$ cat src/rtl/d_cache_dm.sv
// Direct-mapped, write-back, write-allocate data cache with a miss FSM
// (compare / write-back / fill) and a whole-cache flush walker.
module d_cache_dm #(
    parameter int ADDR_W     = 16,
    parameter int DATA_W     = 16,
    parameter int LINE_WORDS = 4,
    parameter int NUM_SETS   = 16
) (
    input  logic              clk,
    input  logic              n_rst,
    input  logic              req_valid,
    output logic              req_ready,
    input  logic              req_we,
    input  logic [ADDR_W-1:0] req_addr,
    input  logic [DATA_W-1:0] req_wdata,
    output logic              resp_valid,
    output logic [DATA_W-1:0] resp_rdata,
    input  logic              flush_req,
    output logic              flush_done,
    output logic              mem_req,
    output logic              mem_we,
    output logic [ADDR_W-1:0] mem_addr,
    output logic [DATA_W-1:0] mem_wdata,
    input  logic              mem_ack,
    input  logic [DATA_W-1:0] mem_rdata
);

    localparam int OW    = $clog2(LINE_WORDS);
    localparam int IW    = $clog2(NUM_SETS);
    localparam int TW    = ADDR_W - IW - OW;
    localparam int OWC   = (OW > 0) ? OW : 1;
    localparam int IWC   = (IW > 0) ? IW : 1;
    localparam int DEPTH = NUM_SETS * LINE_WORDS;
    localparam int DWC   = (DEPTH > 1) ? $clog2(DEPTH) : 1;

    typedef enum logic [2:0] {IDLE, COMPARE, WRITEBACK, FILL, FLUSH} state_t;

    // Absent fields (OW or IW of 0) collapse to a 1-bit counter masked to 0.
    function automatic logic [OWC-1:0] f_off(input logic [ADDR_W-1:0] a);
        return OWC'(a) & OWC'(LINE_WORDS - 1);
    endfunction

    function automatic logic [IWC-1:0] f_idx(input logic [ADDR_W-1:0] a);
        return IWC'(a >> OW) & IWC'(NUM_SETS - 1);
    endfunction

    function automatic logic [TW-1:0] f_tag(input logic [ADDR_W-1:0] a);
        return TW'(a >> (OW + IW));
    endfunction

    function automatic logic [ADDR_W-1:0] f_maddr(input logic [TW-1:0] tag,
                                                 input logic [IWC-1:0] idx,
                                                 input logic [OWC-1:0] off);
        return (ADDR_W'(tag) << (IW + OW)) | (ADDR_W'(idx) << OW) | ADDR_W'(off);
    endfunction

    function automatic logic [DWC-1:0] f_didx(input logic [IWC-1:0] idx,
                                             input logic [OWC-1:0] off);
        return DWC'(int'(idx) * LINE_WORDS + int'(off));
    endfunction

    state_t              r_state;
    logic [DATA_W-1:0]   r_data [0:DEPTH-1];
    logic [TW-1:0]       r_tag  [0:NUM_SETS-1];
    logic [NUM_SETS-1:0] r_valid;
    logic [NUM_SETS-1:0] r_dirty;
    logic [ADDR_W-1:0]   r_addr;
    logic                r_we;
    logic [DATA_W-1:0]   r_wdata;
    logic [OWC-1:0]      r_word;
    logic [IWC-1:0]      r_set;
    logic                r_mem_req;
    logic                r_mem_we;
    logic [ADDR_W-1:0]   r_mem_addr;
    logic [DATA_W-1:0]   r_mem_wdata;
    logic                r_flush_done;

    logic [IWC-1:0]    w_idx;
    logic [OWC-1:0]    w_off;
    logic [TW-1:0]     w_tag;
    logic [TW-1:0]     w_vtag;
    logic              w_hit;
    logic              w_vdirty;
    logic [DATA_W-1:0] w_rd_word;
    logic              w_ack;
    logic [OWC-1:0]    w_word_nx;
    logic              w_word_last;
    logic [IWC-1:0]    w_set_nx;
    logic              w_set_last;
    logic              w_set_dirty;
    logic              w_set_done;

    assign w_idx       = f_idx(r_addr);
    assign w_off       = f_off(r_addr);
    assign w_tag       = f_tag(r_addr);
    assign w_vtag      = r_tag[w_idx];
    assign w_hit       = r_valid[w_idx] && (w_vtag == w_tag);
    assign w_vdirty    = r_valid[w_idx] && r_dirty[w_idx];
    assign w_rd_word   = r_data[f_didx(w_idx, w_off)];
    assign w_ack       = r_mem_req && mem_ack;
    assign w_word_nx   = (r_word + OWC'(1)) & OWC'(LINE_WORDS - 1);
    assign w_word_last = (r_word == OWC'(LINE_WORDS - 1));
    assign w_set_nx    = (r_set + IWC'(1)) & IWC'(NUM_SETS - 1);
    assign w_set_last  = (r_set == IWC'(NUM_SETS - 1));
    assign w_set_dirty = r_valid[r_set] && r_dirty[r_set];
    assign w_set_done  = r_mem_req ? (w_ack && w_word_last) : !w_set_dirty;

    // The response is decoded from the COMPARE-cycle lookup so a hit answers one cycle after acceptance.
    assign req_ready  = (r_state == IDLE);
    assign resp_valid = (r_state == COMPARE) && w_hit;
    assign resp_rdata = resp_valid ? (r_we ? r_wdata : w_rd_word) : '0;
    assign flush_done = r_flush_done;
    assign mem_req    = r_mem_req;
    assign mem_we     = r_mem_we;
    assign mem_addr   = r_mem_addr;
    assign mem_wdata  = r_mem_wdata;

    always_ff @(posedge clk) begin
        if (!n_rst) begin
            r_state      <= IDLE;
            r_valid      <= '0;
            r_dirty      <= '0;
            r_addr       <= '0;
            r_we         <= 1'b0;
            r_wdata      <= '0;
            r_word       <= '0;
            r_set        <= '0;
            r_mem_req    <= 1'b0;
            r_mem_we     <= 1'b0;
            r_mem_addr   <= '0;
            r_mem_wdata  <= '0;
            r_flush_done <= 1'b0;
        end else begin
            r_flush_done <= 1'b0;
            unique case (r_state)
                IDLE: begin
                    if (flush_req) begin
                        r_set   <= '0;
                        r_state <= FLUSH;
                    end else if (req_valid) begin
                        r_addr  <= req_addr;
                        r_we    <= req_we;
                        r_wdata <= req_wdata;
                        r_state <= COMPARE;
                    end
                end
                COMPARE: begin
                    if (w_hit) begin
                        if (r_we) begin
                            r_data[f_didx(w_idx, w_off)] <= r_wdata;
                            r_dirty[w_idx]               <= 1'b1;
                        end
                        r_state <= IDLE;
                    end else begin
                        r_word    <= '0;
                        r_mem_req <= 1'b1;
                        if (w_vdirty) begin
                            r_mem_we    <= 1'b1;
                            r_mem_addr  <= f_maddr(w_vtag, w_idx, '0);
                            r_mem_wdata <= r_data[f_didx(w_idx, '0)];
                            r_state     <= WRITEBACK;
                        end else begin
                            r_mem_we    <= 1'b0;
                            r_mem_addr  <= f_maddr(w_tag, w_idx, '0);
                            r_state     <= FILL;
                        end
                    end
                end
                WRITEBACK: begin
                    if (w_ack) begin
                        if (w_word_last) begin
                            r_dirty[w_idx] <= 1'b0;
                            r_word         <= '0;
                            r_mem_we       <= 1'b0;
                            r_mem_addr     <= f_maddr(w_tag, w_idx, '0);
                            r_state        <= FILL;
                        end else begin
                            r_word      <= w_word_nx;
                            r_mem_addr  <= f_maddr(w_vtag, w_idx, w_word_nx);
                            r_mem_wdata <= r_data[f_didx(w_idx, w_word_nx)];
                        end
                    end
                end
                FILL: begin
                    if (w_ack) begin
                        r_data[f_didx(w_idx, r_word)] <= mem_rdata;
                        if (w_word_last) begin
                            r_tag[w_idx]   <= w_tag;
                            r_valid[w_idx] <= 1'b1;
                            r_dirty[w_idx] <= 1'b0;
                            r_mem_req      <= 1'b0;
                            r_state        <= COMPARE;
                        end else begin
                            r_word     <= w_word_nx;
                            r_mem_addr <= f_maddr(w_tag, w_idx, w_word_nx);
                        end
                    end
                end
                FLUSH: begin
                    if (r_mem_req) begin
                        if (w_ack && w_word_last) begin
                            r_mem_req      <= 1'b0;
                            r_mem_we       <= 1'b0;
                            r_dirty[r_set] <= 1'b0;
                        end else if (w_ack) begin
                            r_word      <= w_word_nx;
                            r_mem_addr  <= f_maddr(r_tag[r_set], r_set, w_word_nx);
                            r_mem_wdata <= r_data[f_didx(r_set, w_word_nx)];
                        end
                    end else if (w_set_dirty) begin
                        r_word      <= '0;
                        r_mem_req   <= 1'b1;
                        r_mem_we    <= 1'b1;
                        r_mem_addr  <= f_maddr(r_tag[r_set], r_set, '0);
                        r_mem_wdata <= r_data[f_didx(r_set, '0)];
                    end
                    if (w_set_done) begin
                        if (w_set_last) begin
                            r_set        <= '0;
                            r_flush_done <= 1'b1;
                            r_state      <= IDLE;
                        end else begin
                            r_set <= w_set_nx;
                        end
                    end
                end
                default: r_state <= IDLE;
            endcase
        end
    end

endmodule

$ cat config.mk
export PLATFORM = ihp-sg13g2
export DESIGN_NAME = d_cache_dm
export DESIGN_NICKNAME = d
export VERILOG_FILES = /design/src/rtl/d_cache_dm.sv
export SDC_FILE = /design/constraint.sdc
export NUM_CORES = 2
export LEC_CHECK = 0
export ABC_AREA = 1
export BUFFER_PORTS_ARGS = -buffer_cell sg13g2_buf_2
export CAP_MARGIN = 20
export CORE_MARGIN = 20
export CORE_UTILIZATION = 50
export DETAILED_ROUTE_END_ITERATION = 12
export PLACE_DENSITY = 0.68
export SYNTH_ARGS = -nofsm -noshare
export SYNTH_HDL_FRONTEND = slang
export SYNTH_SLANG_ARGS = --single-unit
$ cat constraint.sdc
create_clock -name clk -period 2.4 [get_ports clk]
set_input_delay 0.12 -clock clk [delete_from_list [all_inputs] [get_ports clk]]
set_output_delay 0.12 -clock clk [all_outputs]
set_load 0.01 [all_outputs]
==> results by group <==
Synthesis
  – Cell type with the largest total area after synthesis: sg13g2_dfrbpq_1
  – Post-synthesis instance area: 165000 µm²
  – Post-synthesis sequential area ratio: 0.386
  – Post-synthesis cell count: 12200
  – Area share of the largest cell type after synthesis: 0.386
  – Mean Syn Cell Area: 13.5 µm²
  – Most used standard cells in the synthesized netlist: sg13g2_nand2_1, sg13g2_o21ai_1, sg13g2_dfrbpq_1
  – Most frequent cell after synthesis: sg13g2_nand2_1
  – Number of register bits inferred by synthesis: 1299
  – Count of yosys warnings during synthesis: 1
  – Number of distinct standard cells referenced by the synthesized netlist: 36
  – Main flop type after synthesis: sg13g2_dfrbpq_1
  – Dominant cells by area after synthesis: sg13g2_dfrbpq_1, sg13g2_nand2_1, sg13g2_o21ai_1, sg13g2_nand4_1, sg13g2_a21oi_1

STA
  – Worst path setup slack after routing: -0.681 ns
  – Hold Vio Cnt, Final: 0
  – Final number of setup-violating endpoints: 1072
  – Final critical path time including I/O delays and setup: 3.08 ns
  – Setup repair after global routing missed its margin: true
  – Worst slew pin tran: 0.587 ns
  – Maximum clock frequency: 325 MHz
  – Setup Total Neg Slack: -312.71 ns
  – Number of max-slew violations in the final report: 0
  – Final worst hold slack: 0.158 ns
  – Pins over their fanout limit: 1
  – Post-route clock skew: 0.0297 ns
  – Tightest slew margin relative to the limit: 0.766
  – Final clock period utilization by the worst path: 1.28

Clock network
  – Clock insertion delay at the later pin of the skew report: 0.47 ns
  – H-tree levels: 5
  – CTS sink cnt: 1299
  – CTS tree: done
  – Clock input transition at the sequential cells of the worst setup and hold paths: 0.03 ns
  – Clock buffer count from CTS: 212
  – Max Root-Sink Buffers: 4
  – Root buffer selected by CTS: sg13g2_buf_16

Pwr
  – Flop pwr share: 0.397
  – Static Leak: 9170 nW
  – Power density over the cells: 377 nW/µm²
  – Fraction of power spent switching nets: 0.325
  – Total power consumption of the routed design: 0.0761 W
  – Net switching power figure: 0.0248 W
  – Logic pwr share: 0.337
  – Clock Power Share: 0.267
  – Cell-internal power: 0.0514 W
  – Worst vdd rail ir drop: 22.6 mV

Place
  – Detail Placement HPWL: 532000 µm
  – Port bufs: 106
  – Final Wtd Congestion: 0.805
  – Setup Slack @ Placement: -0.851 ns

Flow run
  – # Max-Cap Violations: 0

Setup path
  – Endpoint kind of the worst setup timing path: output port
  – Data required time at the worst endpoint: 2.28 ns
  – Arrival time of data at the critical path endpoint: 2.96 ns
  – Startpoint class of the critical path: flop
  – Category of the critical setup timing path: flop to output port
  – Setup slack, reg-to-reg: -0.43 ns
  – Highest fanout seen on the critical path: 7

Detailed routing
  – Antenna-violating nets left: 0
  – Initial DRT Pass Iterations: 6
  – Routed wire length: 640000 µm
  – WL/cell: 42.2 µm
  – Number of vias per cell: 7.17
  – Via count: 109000
  – Number of design-rule violations left by the first detailed-router iteration: 15000
  – Post-detailed-route DRC marker count: 0

Finish
  – # fillers: 17400
  – Antenna diode count: 0
  – Share of post-route cells with drive strength above 1: 0.177
  – Total Nets Final: 15200
  – Area delta synth->final: 22.5%

Floorplan
  – Area of the core: 327000 µm²
  – Starting density of the core: 0.503
  – Area enclosed by the die boundary: 377000 µm²
  – Number of top-level pins: 107
  – Row Count: 151
  – DIE HEIGHT: 614 µm
  – Width of the die: 614 µm
  – Tapcells inserted: 0

Global route
  – Largest net degree at the start of global routing: 17
  – First-pass GRT wire length: 871000 µm
  – Total routing usage reported by global routing: 0.209
  – Overflow left after global routing: 0
  – Number of antenna violations at the first check in global routing: 2
  – Vias in the first global route: 97900

Run status
  – Violated checks: max-fanout violations, negative setup slack
  – Outcome: finished, violations left

Hold path
  – Hold Crit Class: primary input to flop
## logic make-up (layout without fill, tap and decap cells)
group | after synthesis | count (layout) | share of synthesized area
AO/OA/AOI/OAI | 3246 | 3246 | 0.189
multiplexers | 18 | 18 | 0.00198
XOR/XNOR | 1 | 1 | 0.0000881
AND/OR/NAND/NOR | 5299 | 5299 | 0.286
buffers and inverters | 2299 | 3988 | 0.137
flip-flops | 1299 | 1299 | 0.386
other | 1 | 1299 | 0.0000441
## worst max-delay path, cell delays in order (launching register included)
cell and delay, ns:
sg13g2_dfrbpq_1 0.24, sg13g2_inv_1 0.13, sg13g2_buf_8 0.15, sg13g2_buf_4 0.15, sg13g2_a21oi_1 0.05, sg13g2_o21ai_1 0.14
sg13g2_a21oi_1 0.33, sg13g2_or4_1 0.26, sg13g2_buf_4 0.10, sg13g2_a22oi_1 0.11, sg13g2_buf_2 0.13, sg13g2_nand3_1 0.09
sg13g2_buf_4 0.12, sg13g2_nor3_1 0.15, sg13g2_buf_2 0.12, sg13g2_a21oi_1 0.04, sg13g2_and2_1 0.10, sg13g2_buf_2 0.09
## area by class of cell
type                            count  area, µm²  share of cell area
Clock buffer                      216       9800              0.0485
Inverter                          664       3680              0.0182
Multi-Input combinational cell   8564      78700               0.390
Sequential cell                  1299      63600               0.315
Tie cell                         1299       9430              0.0467
Timing Repair Buffer             3108      36600               0.181
## per-stage QoR
stage                     std cells  instance area [µm²]  utilization
final                         15200               202000        0.617
after global routing          15200               202000        0.617
after CTS                     15100               201000        0.614
after detailed placement      14800               190000        0.579
after global placement        14800               189000        0.579
after floorplan               13500               174000            -
## repair_timing
action | CTS | global route
hold buffers | 39 | 0
endpoints found under the setup margin | 1067 | 1090
resized for setup | 120 | 92
setup buffers | 34 | 24
endpoints found under the hold margin | 46 | 0
pin swaps | 33 | 11
## power by group through the flow
stage | clock network [W] | logic, W | registers [W]
floorplan | 0 | 0.0111 | 0.0302
global placement | 0 | 0.0235 | 0.0304
detailed placement | 0 | 0.0238 | 0.0304
CTS | 0.0201 | 0.0242 | 0.0302
global route | 0.0209 | 0.0262 | 0.0302
finish | 0.0203 | 0.0257 | 0.0302
## sequential cells by signal, summed over array words and instances, names as in the netlist, 3 cells and up, named ones only
name       count
r_data      1024
mem_wdata     16
r_wdata       16
r_state        3
mem_addr      15
r_addr        16
r_valid       16
r_set          4
r_dirty       16
r_tag        160
## routing by layer
layer	global-route usage	routed length, µm
Metal2	0.434	236000
Metal3	0.322	265000
Metal4	0.0705	111000
Metal5	0.0240	28100
## worst paths after layout
check	from	end	cells past startpoint
max	r_addr[1]	resp_rdata[1]	17
min	mem_ack	r_state[0]	7
max reg2reg	flop	r_data[11][4]	23
min reg2reg	r_data[21][13]	r_data[21][13]	2
## layout by cell type, fill, tap and decap left out, drive strengths merged
cell         synthesis  routed
a22oi              609     609
or4                  6       6
nand2             3223    3223
nand3b              10      10
nand4             1133    1133
and3                 5       5
xnor2                1       1
a221oi              85      85
or3                  4       4
nor4                32      32
o21ai             1364    1364
tiehi                1    1299
dlygate4sd3          0      39
nand2b             182     182
inv                664     664
nor3                52      52
a21o                35      35
and2                67      67
a21oi             1153    1153
buf               1635    3285
nor2b               22      22
nand3              237     237
dfrbpq            1299    1299
mux2                18      18
and4                 1       1
or2                  9       9
nor2               316     316
Power figures use the tool's default switching activity.
